File: src/rtl/mem_access_pkg.sv
// mem_access_pkg: funct3 encodings, FSM state type and timeout default shared by the MEM stage.
package mem_access_pkg;
   localparam int TIMEOUT_DEFAULT = 255;
   localparam logic [2:0] LD_B  = 3'b000;
   localparam logic [2:0] LD_H  = 3'b001;
   localparam logic [2:0] LD_W  = 3'b010;
   localparam logic [2:0] LD_BU = 3'b100;
   localparam logic [2:0] LD_HU = 3'b101;
   localparam logic [2:0] ST_B  = 3'b000;
   localparam logic [2:0] ST_H  = 3'b001;
   localparam logic [2:0] ST_W  = 3'b010;
   typedef enum logic [1:0] {IDLE, REQ, WAIT_R} state_e;
endpackage

File: src/rtl/mem_align.sv
// mem_align: store byte-enable/data lane steering, load extraction and misalign/illegal-op detection.
module mem_align
   import mem_access_pkg::*;
(
   input  logic        load_i,
   input  logic        store_i,
   input  logic [2:0]  op_i,
   input  logic [1:0]  addr_i,
   input  logic [31:0] wdata_i,
   input  logic [31:0] rdata_i,
   output logic [3:0]  be_o,
   output logic [31:0] wdata_o,
   output logic [31:0] ld_data_o,
   output logic        misalign_o
);
   logic [15:0] sh_data;
   logic        bad_op;
   logic        half;
   logic        word;
   always_comb begin
      sh_data    = 16'(rdata_i >> {addr_i, 3'b000});
      half       = op_i[1:0] == 2'b01;
      word       = op_i == LD_W;
      // illegal funct3 values fault exactly like a misaligned access
      bad_op     = load_i ? !(op_i inside {LD_B, LD_H, LD_W, LD_BU, LD_HU})
                          : !(op_i inside {ST_B, ST_H, ST_W});
      misalign_o = (load_i || store_i) && (bad_op || (half && addr_i[0]) || (word && addr_i != 2'b00));
      be_o       = op_i == ST_B ? 4'b0001 << addr_i : op_i == ST_H ? 4'b0011 << addr_i : 4'b1111;
      wdata_o    = op_i == ST_B ? {4{wdata_i[7:0]}} : op_i == ST_H ? {2{wdata_i[15:0]}} : wdata_i;
      ld_data_o  = op_i == LD_B  ? {{24{sh_data[7]}}, sh_data[7:0]} :
                   op_i == LD_H  ? {{16{sh_data[15]}}, sh_data} :
                   op_i == LD_BU ? {24'd0, sh_data[7:0]} :
                   op_i == LD_HU ? {16'd0, sh_data} : rdata_i;
   end
endmodule

File: src/rtl/mem_access.sv
// mem_access: MEM pipeline stage driving a req/gnt/rvalid data bus with stall, timeout and
// misalign exceptions, and registering the MEM/WB outputs.
module mem_access
   import mem_access_pkg::*;
#(
   parameter int TIMEOUT_CYCLES = TIMEOUT_DEFAULT
) (
   input  logic        clk,
   input  logic        cpurst_n,
   input  logic        ex2mem_wr_reg_ffout,
   input  logic [4:0]  ex2mem_wr_regindex_ffout,
   input  logic [31:0] ex2mem_wr_wdata_ffout,
   input  logic [31:0] ex2mem_memaddr_ffout,
   input  logic [31:0] ex2mem_wr_memwdata_ffout,
   input  logic [2:0]  ex2mem_mem_op_ffout,
   input  logic        ex2mem_load_ffout,
   input  logic        ex2mem_store_ffout,
   input  logic [31:0] ex2mem_pc_ffout,
   output logic        dmem_req,
   output logic        dmem_we,
   output logic [31:0] dmem_addr,
   output logic [31:0] dmem_wdata,
   output logic [3:0]  dmem_be,
   input  logic        dmem_gnt,
   input  logic        dmem_rvalid,
   input  logic [31:0] dmem_rdata,
   output logic        mem_stall,
   output logic        mem2wb_wr_reg_ffout,
   output logic [4:0]  mem2wb_wr_regindex_ffout,
   output logic [31:0] mem2wb_wr_wdata_ffout,
   output logic        mem2wb_exp_ffout,
   output logic [31:0] mem2wb_pc_ffout
);
   localparam logic [7:0] TMO_LAST = 8'(TIMEOUT_CYCLES - 1);
   state_e      state_q, state_d;
   logic [7:0]  cnt_q, cnt_d;
   logic        acc, misalign, req, cmpl, tmo, exc, stall;
   logic [31:0] ld_data;
   logic        wr_reg_q, exp_q;
   logic [4:0]  regidx_q;
   logic [31:0] wdata_q, pc_q;
   assign acc = ex2mem_load_ffout || ex2mem_store_ffout;
   mem_align u_align (
      .load_i     (ex2mem_load_ffout),
      .store_i    (ex2mem_store_ffout),
      .op_i       (ex2mem_mem_op_ffout),
      .addr_i     (ex2mem_memaddr_ffout[1:0]),
      .wdata_i    (ex2mem_wr_memwdata_ffout),
      .rdata_i    (dmem_rdata),
      .be_o       (dmem_be),
      .wdata_o    (dmem_wdata),
      .ld_data_o  (ld_data),
      .misalign_o (misalign)
   );
   always_comb begin
      state_d = IDLE;
      cnt_d   = 8'd0;
      req     = 1'b0;
      cmpl    = 1'b0;
      tmo     = 1'b0;
      exc     = 1'b0;
      stall   = 1'b0;
      if (cpurst_n && acc) begin
         case (state_q)
            IDLE: begin
               exc     = misalign;
               req     = !misalign;
               cmpl    = req && dmem_gnt && (ex2mem_store_ffout || dmem_rvalid);
               state_d = (!req || cmpl) ? IDLE : (dmem_gnt ? WAIT_R : REQ);
            end
            REQ: begin
               tmo     = cnt_q == TMO_LAST;
               exc     = tmo;
               req     = !tmo;
               cmpl    = req && dmem_gnt && (ex2mem_store_ffout || dmem_rvalid);
               state_d = (tmo || cmpl) ? IDLE : (dmem_gnt ? WAIT_R : REQ);
               cnt_d   = cnt_q + 8'd1;
            end
            WAIT_R: begin
               tmo     = cnt_q == TMO_LAST;
               exc     = tmo;
               cmpl    = !tmo && dmem_rvalid;
               state_d = (tmo || cmpl) ? IDLE : WAIT_R;
               cnt_d   = cnt_q + 8'd1;
            end
            default: state_d = IDLE;
         endcase
         stall = !(cmpl || exc);
      end
   end
   always_ff @(posedge clk) begin
      if (!cpurst_n) begin
         state_q <= IDLE;
         cnt_q   <= 8'd0;
      end else begin
         state_q <= state_d;
         cnt_q   <= cnt_d;
      end
   end
   // a stalled cycle inserts a bubble: only the valid/exception bits are cleared
   always_ff @(posedge clk) begin
      if (!cpurst_n) begin
         wr_reg_q <= 1'b0;
         exp_q    <= 1'b0;
         regidx_q <= 5'd0;
         wdata_q  <= 32'd0;
         pc_q     <= 32'd0;
      end else if (stall) begin
         wr_reg_q <= 1'b0;
         exp_q    <= 1'b0;
      end else begin
         wr_reg_q <= ex2mem_wr_reg_ffout && !exc && !ex2mem_store_ffout;
         exp_q    <= exc;
         regidx_q <= ex2mem_wr_regindex_ffout;
         wdata_q  <= ex2mem_load_ffout ? ld_data : ex2mem_wr_wdata_ffout;
         pc_q     <= ex2mem_pc_ffout;
      end
   end
   assign dmem_req                 = req;
   assign dmem_we                  = ex2mem_store_ffout;
   assign dmem_addr                = {ex2mem_memaddr_ffout[31:2], 2'b00};
   assign mem_stall                = stall;
   assign mem2wb_wr_reg_ffout      = wr_reg_q;
   assign mem2wb_wr_regindex_ffout = regidx_q;
   assign mem2wb_wr_wdata_ffout    = wdata_q;
   assign mem2wb_exp_ffout         = exp_q;
   assign mem2wb_pc_ffout          = pc_q;
endmodule

File: config.mk
export PLATFORM = ihp-sg13g2
export DESIGN_NAME = mem_access
export DESIGN_NICKNAME = d
export VERILOG_FILES = /design/src/rtl/mem_access_pkg.sv /design/src/rtl/mem_align.sv /design/src/rtl/mem_access.sv
export SDC_FILE = /design/constraint.sdc
export NUM_CORES = 1
export LEC_CHECK = 0
export BUFFER_PORTS_ARGS = -buffer_cell sg13g2_buf_2
export CORE_ASPECT_RATIO = 0.5
export CORE_UTILIZATION = 25
export CTS_CLUSTER_DIAMETER = 150
export DETAILED_ROUTE_END_ITERATION = 8
export GPL_TIMING_DRIVEN = 1
export MAX_ROUTING_LAYER = Metal4
export PLACE_DENSITY = 0.55
export SETUP_SLACK_MARGIN = 0.05
export SLEW_MARGIN = 30
export SYNTH_ARGS = -nofsm -noshare
export SYNTH_HDL_FRONTEND = slang
export SYNTH_SLANG_ARGS = --single-unit
File: constraint.sdc
create_clock -name clk -period 1.42 [get_ports clk]
set_clock_uncertainty 0.05 [all_clocks]
set_input_delay 0.284 -clock clk [delete_from_list [all_inputs] [get_ports clk]]
set_output_delay 0.284 -clock clk [all_outputs]
set_load 0.1 [all_outputs]
* Word level (Yosys, flattened, before mapping)
Index checks and enable logic that the tools add are counted.
** Cells by class
- Reductions and logical operators :: 35
- Equal/unequal tests :: 8
- Add/subtract/negate cells :: 1
- Shifts and indexed selects :: 3
- Muxes and demuxes :: 23
- Bitwise logic cells :: 1
** Operators with widths (count)
- $mux W32 :: 7
- $shr A32 B5 Y16 :: 1
- $logic_and A1 B1 Y1 :: 11
- $add A8 B1 Y8 const B :: 1
- $eq A8 B8 Y1 const B :: 1
- $logic_or A1 B1 Y1 :: 8
- $mux W2 :: 4
- $mux W4 :: 2
- $logic_not A1 Y1 :: 7
- $eq A3 B3 Y1 const B :: 2
- $mux W1 :: 6
- $pmux W2 S3 :: 1
- $reduce_bool A5 Y1 :: 1
- $eq A2 B1 Y1 const B :: 2
- $pmux W1 S2 :: 2
- $reduce_or A2 Y1 :: 2
- $shl A1 B2 Y4 const A :: 1
- $shl A2 B2 Y4 const A :: 1
- $eq A3 B1 Y1 const B :: 1
- $eq A3 B2 Y1 const B :: 1
- $logic_not A3 Y1 :: 1
- $pmux W1 S3 :: 1
- $reduce_and A3 Y1 :: 1
- $reduce_bool A3 Y1 :: 1
- 5 further kinds :: 5
** Storage, ports and cells
- Bits of input ports :: 175
- Output and inout bits :: 142
- Flip-flop bits (word level) :: 81

* Depth between registers and ports, before layout
Gate-level depths: netlist (run 1).
- Depth in word-level cells :: 16
- Depth in mapped cells :: 9
- Gate-level depth less buffers :: 5

* Hierarchy
Synthesis (run 1) repeated with hierarchy kept, for this count alone.
** Second synthesis, totals
- Cell total of the unflattened synthesis :: 562
- Area, all modules :: 9893.3 um^2
** Modules (own cells, without submodules)
- mem_access :: sequential area each 3968.1 um^2, cells an instance 362, area an instance 7696.6 um^2, instances 1
- mem_align :: sequential area each 0.0 um^2, cells an instance 200, area an instance 2196.7 um^2, instances 1

* Worst setup path after synthesis (run 1)
OpenSTA, ideal clock, no wires.
- Kind :: in2out
- From :: in ex2mem_mem_op_ffout[0]
- To :: out dmem_be[1]
- Stages :: 6
- Path slack :: -0.584 ns
- Buffers on the path :: 4
- Required time :: 1.086 ns
- Data arrival time :: 1.670 ns
- Cells stage by stage :: buf_4 > buf_1 > buf_1 > buf_1 > nor2_1 > o21ai_1
** Between the ends
- Longest elaborated chain between the ends :: 3
** RTL lines
- start: declaration :: RTL line mem_access.sv:15 : input logic [2:0] ex2mem_mem_op_ffout,
- $eq A3 B1 Y1 :: RTL line mem_align.sv:28 : be_o = op_i == ST_B ? 4'b0001 << addr_i : op_i == ST_H ? 4'b0011 << addr_i : 4'b1111;
- $mux W4 :: RTL line mem_align.sv:28
- $mux W4 (*) :: RTL line mem_align.sv:28
- end: declaration :: RTL line mem_access.sv:23 : output logic [3:0] dmem_be,
Every way passes the cells marked *; elsewhere a longest branch is shown, timed or not.

* Worst setup path in the final report (run 1)
- From :: reg cnt_q[5]
- To :: out mem_stall
** Between the ends
- Longest elaborated chain between the ends :: 9
** RTL lines
- start: declaration :: RTL line mem_access.sv:36 : logic [7:0] cnt_q, cnt_d;
- start signal: assignment :: RTL line mem_access.sv:97 : cnt_q <= cnt_d;
- $eq A8 B8 Y1 (*) :: RTL line mem_access.sv:72, mem_access.sv:80
- $logic_not A1 Y1 :: RTL line mem_access.sv:74, mem_access.sv:82
- $logic_and A1 B1 Y1 (2 in series) :: RTL line mem_access.sv:75 : cmpl = req && dmem_gnt && (ex2mem_store_ffout || dmem_rvalid);
- $pmux W1 S3 :: RTL line mem_access.sv:64 : case (state_q)
- $mux W1 :: RTL line mem_access.sv:63 : if (cpurst_n && acc) begin
- $logic_or A1 B1 Y1 (*) :: RTL line mem_access.sv:88 : stall = !(cmpl || exc);
- $logic_not A1 Y1 (*) :: RTL line mem_access.sv:88
- $mux W1 (*) :: RTL line mem_access.sv:63
- end: declaration :: RTL line mem_access.sv:27 : output logic mem_stall,
Every way passes the cells marked *; elsewhere a longest branch is shown, timed or not. The select of a mux whose other input is x is not followed.

==> results of run 1 <==
per-stage QoR:
step / hold WS [ns] / power, mW / utilization (%) / TNS, ns / instances
after floorplan: 0.2048 / 4.839 / - / -0.4545 / 732
after global placement: 0.2177 / 5.442 / 37.68 / -8.140 / 1015
after detailed placement: 0.2285 / 5.460 / 37.68 / -8.057 / 1015
after CTS: 0.04483 / 8.072 / 40.37 / -7.013 / 1057
after global routing: 0.04160 / 8.367 / 41.34 / -11.23 / 1063
final: 0.06704 / 8.070 / 41.34 / -4.289 / 1063
cell families (layout without fill, tap and decap cells):
kind of cell / count (synthesis) / count (layout) / share of synthesized area (%)
flops: 81 / 81 / 41.89
simple gates: 156 / 156 / 14.86
other cells: 2 / 83 / 0.1532
xor+xnor: 6 / 6 / 0.9195
mux: 19 / 19 / 3.850
compound gates: 212 / 212 / 25.20
buf+inv: 175 / 506 / 13.12
what timing repair did:
item                                    4_1_cts  5_1_grt
setup buffers                                10        7
endpoints found under the setup margin       86       92
gates resized for setup                      17       51
pin swaps                                     9       31
gates cloned                                  0        0
per-layer routing:
metal	global-route usage, %	vias to the layer above
Metal2	20.35	2692
Metal1	-	3046
Metal5	-	-
Metal4	0.2002	0
Metal3	9.125	160
worst paths after layout:
kind,depth (start not counted),slack [ns],endpoint,start
setup / recovery,8,-0.20,mem_stall,cnt_q[5]
hold / removal,2,0.07,state_q[0],dmem_gnt
setup reg to reg,12,-0.15,mem2wb_wr_wdata_ffout[9],cnt_q[5]
hold reg to reg,1,0.23,cnt_q[0],cnt_q[0]
cell type report:
type	count	area, um2	share of cell area [%]
clock buffer	17	749.3	4.852
inverter	73	397.4	2.573
tie	83	602.4	3.900
timing repair buffer	401	5222	33.81
sequential	81	3970	25.70
clock inverter	15	81.65	0.5287
multi-input combinational	393	4422	28.63
Yosys cell counts:
| cell type | n |
|---|---|
| sg13g2_dfrbpq_1 | 81 |
| sg13g2_buf_1 | 77 |
| sg13g2_inv_1 | 73 |
| sg13g2_a21oi_1 | 57 |
| sg13g2_a221oi_1 | 48 |
| sg13g2_nand3_1 | 41 |
| sg13g2_a21o_1 | 40 |
| sg13g2_o21ai_1 | 35 |
| sg13g2_a22oi_1 | 32 |
| sg13g2_nor2_1 | 26 |
| sg13g2_buf_2 | 19 |
| sg13g2_mux2_1 | 18 |
| sg13g2_nor2b_1 | 17 |
| sg13g2_nand2_1 | 14 |
| sg13g2_nand2b_1 | 14 |
| sg13g2_and2_1 | 11 |
| sg13g2_nor3_1 | 9 |
| sg13g2_and3_1 | 7 |
| sg13g2_or2_1 | 7 |
| sg13g2_nor4_1 | 5 |
| sg13g2_xor2_1 | 4 |
| sg13g2_buf_4 | 3 |
| sg13g2_buf_8 | 3 |
| sg13g2_nand4_1 | 2 |
| sg13g2_nor3_2 | 2 |
| sg13g2_xnor2_1 | 2 |
| sg13g2_mux4_1 | 1 |
| sg13g2_nor4_2 | 1 |
| sg13g2_tiehi | 1 |
| sg13g2_tielo | 1 |
power groups by stage:
stage | Sequential, mW | Combinational [mW] | Clock (mW)
2_1_floorplan | 3.86 | 0.975 | 0
3_3_place_gp | 3.35 | 2.09 | 0
3_5_place_dp | 3.36 | 2.10 | 0
4_1_cts | 3.33 | 2.13 | 2.61
5_1_grt | 3.34 | 2.31 | 2.72
6_report | 3.33 | 2.20 | 2.54
state kept, by name (all words and copies together) (netlist names):
name	cells
mem2wb_wr_wdata_ffout	32
mem2wb_wr_regindex_ffout	5
state_q	2
mem2wb_exp_ffout	1
cnt_q	8
mem2wb_wr_reg_ffout	1
mem2wb_pc_ffout	32
layout by cell type (no fill, tap or decap), drive strengths merged:
cell / count
xor2: 4
nor3: 11
and2: 11
and3: 7
xnor2: 2
nand4: 2
a22oi: 32
or2: 7
nor2: 26
nor4: 6
dfrbpq: 81
tielo: 2
nor2b: 17
o21ai: 35
a21oi: 57
inv: 88
mux4: 1
a21o: 40
nand2b: 14
nand3: 41
nand2: 14
tiehi: 81
buf: 418
mux2: 18
a221oi: 48
critical path: stages, from the launching register on:
cell,delay (ns)
sg13g2_dfrbpq_2,0.19
sg13g2_nand4_1,0.11
sg13g2_buf_2,0.11
sg13g2_nor4_2,0.14
sg13g2_a221oi_1,0.06
sg13g2_buf_2,0.11
sg13g2_and2_1,0.09
sg13g2_buf_8,0.08
sg13g2_buf_16,0.08
==> parameters.txt, run 1 <==
Parameter                              Value

Outcome
  Result of the run    finished with violations
  Violated checks    max-fanout violations, negative setup slack

Routing
  Uppermost routed layer    Metal4
  Metal4 routed WL    1.239 mm
  TritonRoute pass-1 iters    5
  Metal2 WL    18.33 mm
  DRC violations left    0
  Number of vias per cell    5.548
  Total routed wirelength    approximately 30 mm
  Vias    5898
  Violation count after the first detailed-route iteration    380
  Total length of routed Metal3 wires    ~10 mm
  Routed length per instance    27.98 um
  Final ANT Viol Nets    0

Power and ir drop
  VDD IR max    7.309 mV
  Logic pwr share    27.3%
  Proportion of power drawn by flip-flops and latches    between 40% and 50%
  Psw    2.253 mW
  Clock Power Share    31.5%
  Pleak    1494 nW
  Switching share of power    27.91%
  Total internal power    5.816 mW
  Power density relative to cell area    522.5 nW/um2

Finish
  Design area    about 15000 um2
  Antenna fix cells    0
  Fraction of layout cells with a size suffix above 1    a little over a third
  Nets    1225
  Fill count    2363
  Layout overhead on the synthesized area    63.03%

Floorplanning
  Tapcells    0
  I/O pin cnt    317
  Std-Cell Rows    36
  Core Region    37360 um2
  Effective utilization at floorplan    25.35%
  Total Die Area    53570 um2
  Width of the die    310.3 um
  Die boundary height    between 150 and 200 um

CTS
  Insertion delay of the later-clocked pin in the worst-skew pair    0.30 ns
  TritonCTS clock tree    done
  H-tree levels    4
  Clock tree root buffer cell    sg13g2_buf_8
  Buffers from clock root to sink, at most    2
  CTS hold repair buffers    0
  Clock buffer count from CTS    17
  Clock slew at the register clock pins of the worst setup and hold paths    approximately 0.030 ns
  TritonCTS sink count    81

STA
  Max-slew headroom at the worst pin    84.81%
  Final critical path time including I/O delays and setup    1.617 ns
  Period Utilization, post-route    113.9%
  Unrepaired setup endpoints after global routing    yes
  Pins over their fanout limit    1
  Slew at the pin closest to its max-slew limit    about 0.38 ns
  Count of final max-slew check failures    0
  Final hold violation count    0
  Maximum clock rate    0.6184 GHz
  Final setup violation count    between 60 and 70
  Final WS setup    -0.1971 ns

Synthesis
  Synth cell types    30
  Yosys top cell area share    41.89%
  Warning count from the yosys run    1
  Sequential fraction of the synthesis area    41.89%
  Synthesized area    approximately 9500 um2
  Synth area leaders    sg13g2_dfrbpq_1, sg13g2_a221oi_1, sg13g2_buf_1
  Cell accounting for the most synthesized area    sg13g2_dfrbpq_1
  Flip-flop and latch count after synthesis    81
  Synth Area per Inst    roughly 15 um2
  Gate Count Post-Synth    around 650

Setup path
  Largest fanout of any net on the critical path    3
  Worst setup path category    reg -> out
  WP data required    1.09 ns
  Startpoint class of the critical path    flop
  Critical Path Sink Type    output port
  Signal arrival time at the worst endpoint    ~1.3 ns

Placement
  Placement-stage worst setup slack    -0.1789 ns
  Post-DP HPWL    24.79 mm
  Placed cell area    14080 um2
  Port-buffer cells    254
  Placer's final routability congestion estimate    between 0.7 and 0.8

GRT
  Maximum number of pins on one net before global-route repair    17
  GRT Residual Overflow    0
  Global-route wire length before repair    43.23 mm
  Antenna violations before repair    0
  Vias in the first global route    5997
  Global router's overall resource usage    about a tenth

Flow run
  Max-cap check violation count    0

Hold path
  Hold crit path type    in -> reg
Note: power is estimated with default switching activity, not from simulation.
==> inputs of run 2 (changes only) <==
SYNTH_HIERARCHICAL = 1   (was not set)
==> run 2 against run 1 <==
The flow still finishes with violations (max-fanout violations, negative setup slack). Largest power group unchanged. Highest routed layer unchanged. Critical path type is now in -> reg. Sequential share of layout area down 0.36 points. Largest cell class unchanged. Combinational power up 10%. Clock power about the same.
==> parameters.txt, run 2 <==
Parameter                              Value

CTS
  TritonCTS clock tree    done
  Buffers from clock root to sink, at most    2
  Clock tree root buffer cell    sg13g2_buf_16
  TritonCTS sink count    between 80 and 90
  Clock slew at the register clock pins of the worst setup and hold paths    0.02 ns
  Clock buffer count from CTS    17
  Insertion delay of the later-clocked pin in the worst-skew pair    0.22 ns
  CTS hold repair buffers    0
  H-tree levels    4

Outcome
  Result of the run    finished with violations
  Violated checks    max-fanout violations, negative setup slack

Finish
  Final core utilization    between 40% and 50%
  Layout overhead on the synthesized area    58.24%
  Sequential standard cell area    3968 um2
  Area of combinational cells with multiple inputs    roughly 5000 um2
  Leading cell type in the layout, fill and taps excluded    sg13g2_buf_2
  Nets    1155
  Fraction of layout cells with a size suffix above 1    37.26%
  Fill count    2346
  Commonest non-fill, non-tap cells in the layout    sg13g2_buf_2, sg13g2_mux2_1, sg13g2_buf_1
  Antenna fix cells    0

GRT
  Vias in the first global route    5408
  Maximum number of pins on one net before global-route repair    17
  GRT Residual Overflow    0
  Antenna violations before repair    0
  Global-route wire length before repair    42.02 mm
  Global router's overall resource usage    9.308%

STA
  Final WS setup    -0.3942 ns
  Slew at the pin closest to its max-slew limit    0.2432 ns
  Final critical path time including I/O delays and setup    1.814 ns
  Count of final max-slew check failures    0
  Final hold violation count    0
  Setup_tns    -26.74 ns
  Maximum clock rate    ~0.55 GHz
  Unrepaired setup endpoints after global routing    yes
  Final setup violation count    100
  Max-slew headroom at the worst pin    90.30%
  Period Utilization, post-route    127.8%
  Pins over their fanout limit    1

Setup path
  Slowest Stage Delay on Critical Path    0.23 ns
  Critical path's most frequent cell    sg13g2_buf_1
  Ordered list of cells on the worst path    buf_16 > o21ai_1 > nand2b_1 > o21ai_1 > a221oi_1 > nand2b_1 > buf_2 > and2_1 > a22oi_1 > buf_1 > buf_1 > buf_1 > buf_1 > buf_2 > buf_1 > buf_1 > buf_1 > buf_1 > nor2b_2
  WP data required    1.47 ns
  Critical Path Slowest Stage Cell    sg13g2_a221oi_1
  Signal arrival time at the worst endpoint    1.87 ns
  Startpoint class of the critical path    input port
  Buf+Inv Stages, Crit Path    11
  Largest fanout of any net on the critical path    3
  Critical path's top delay family    buffers and inverters
  Worst reg2reg setup slack    -0.25 ns
  Worst setup path category    in -> reg
  Critical Path Sink Type    flop

Power and ir drop
  Proportion of power drawn by flip-flops and latches    40.6%
  Switching share of power    27.53%
  Power density relative to cell area    533.7 nW/um2
  Logic pwr share    between 20% and 30%
  Total internal power    6.054 mW
  Clock Power Share    a little under a third
  Psw    2.301 mW
  VDD IR max    about 7.6 mV
  Pleak    1555 nW
  Total power    8.357 mW

Placement
  Placer's final routability congestion estimate    0.6037
  Placement-stage worst setup slack    -0.5142 ns
  Port-buffer cells    254
  Post-DP HPWL    24.56 mm

Hold path
  Hold crit path type    in -> reg

Floorplanning
  Width of the die    316.3 um
  Tapcells    0
  I/O pin cnt    317
  Effective utilization at floorplan    between 20 and 30%
  Core Region    38210 um2
  Std-Cell Rows    36
  Total Die Area    between 50000 and 60000 um2
  Die boundary height    175.7 um

Synthesis
  Sequential fraction of the synthesis area    between 40% and 50%
  Synthesized area    9894 um2
  Flip-flop and latch count after synthesis    81
  Synth area leaders    sg13g2_dfrbpq_1, sg13g2_mux2_1, sg13g2_and2_1
  Most used standard cell by instance count after synthesis    sg13g2_mux2_1
  Yosys top cell area share    between 40% and 50%
  Synth cell types    36
  Dominant synthesized flop cell    sg13g2_dfrbpq_1
  Synth Area per Inst    17.60 um2
  Post-synth top cells    sg13g2_mux2_1, sg13g2_and2_1, sg13g2_dfrbpq_1
  Gate Count Post-Synth    ~560
  Cell accounting for the most synthesized area    sg13g2_dfrbpq_1
  Warning count from the yosys run    4

Routing
  DRC violations left    0
  Total routed wirelength    between 20 and 30 mm
  Vias    5282
  TritonRoute pass-1 iters    4
  Routed length per instance    29.48 um
  Number of vias per cell    between 5 and 6
  Violation count after the first detailed-route iteration    320
  Final ANT Viol Nets    0

Flow run
  Max-cap check violation count    0
run 2: cell types whose count changed after synthesis, sizes merged, moves of 23 or more:
| cell | delta |
|---|---|
| buf | -23 |
| a21o | -24 |
| and2 | +70 |
| inv | -65 |
| mux2 | +116 |
| a21oi | -30 |
| a221oi | -45 |
| nand3 | -31 |
run 2: cells by family (layout without fill, tap and decap cells):
family | after synthesis | after routing | synth area share, %
simple gates | 171 | 171 | 15.53
mux | 134 | 134 | 24.58
buf+inv | 87 | 437 | 10.07
flops | 81 | 81 | 40.11
compound gates | 78 | 78 | 8.247
xor+xnor | 9 | 9 | 1.320
other cells | 2 | 83 | 0.1467
run 2: worst paths after layout:
check	start	to	cells after the start
worst max-delay path	ex2mem_memaddr_ffout[1]	mem2wb_exp_ffout	19
worst min register to register	mem2wb_wr_wdata_ffout[14]	mem2wb_wr_wdata_ffout[14]	1
worst min-delay path	dmem_rvalid	state_q[1]	2
worst max register to register	cnt_q[4]	mem2wb_exp_ffout	14
run 2: area by class of cell:
cell class / instances / area share, %
Inverter: 8 / 0.3013
Clock inverter: 15 / 0.5215
Timing Repair Buffer: 397 / 32.83
Clock buffer: 17 / 4.925
Tie cell: 83 / 3.847
Sequential cell: 81 / 25.34
Multi-Input combinational cell: 392 / 32.23
run 2: metal layers:
metal / routed length, um / track usage, % / share of wire [%] / vias to the layer above
Metal1: - / - / - / 2731
Metal2: 19480 / 20.35 / 67 / 2409
Metal3: 8912 / 7.735 / 30 / 142
Metal4: 884 / 0.2470 / 3.0 / 0
Metal5: 0 / - / 0 / -
run 2: metrics by stage:
step	area, um2	hold slack, ns	std cells
CTS	15310	0.1125	981
floorplan	10760	0.2566	643
global route	15660	0.07843	993
global placement	13990	0.2588	929
finish	15660	0.1505	993
detailed placement	13990	0.2589	929
run 2: repair_timing:
action,4_1_cts,5_1_grt
endpoints found under the setup margin,99,102
pin swaps,12,10
gates resized for setup,46,35
hold endpoints to repair,0,0
setup buffers,20,16
run 2: power by group through the flow:
stage	sequential (mW)	clock [mW]	combinational (mW)
finish	3.39	2.54	2.43
detailed placement	3.42	0	2.29
global placement	3.42	0	2.28
global route	3.41	2.72	2.53
CTS	3.40	2.60	2.37
floorplan	4.05	0	1.11
run 2: worst register-to-register path: cells and delay by family, from the launching register on:
kind,cells,stage delay (ns)
buf+inv,10,0.74
simple gates,3,0.43
flops,1,0.18
compound gates,1,0.14
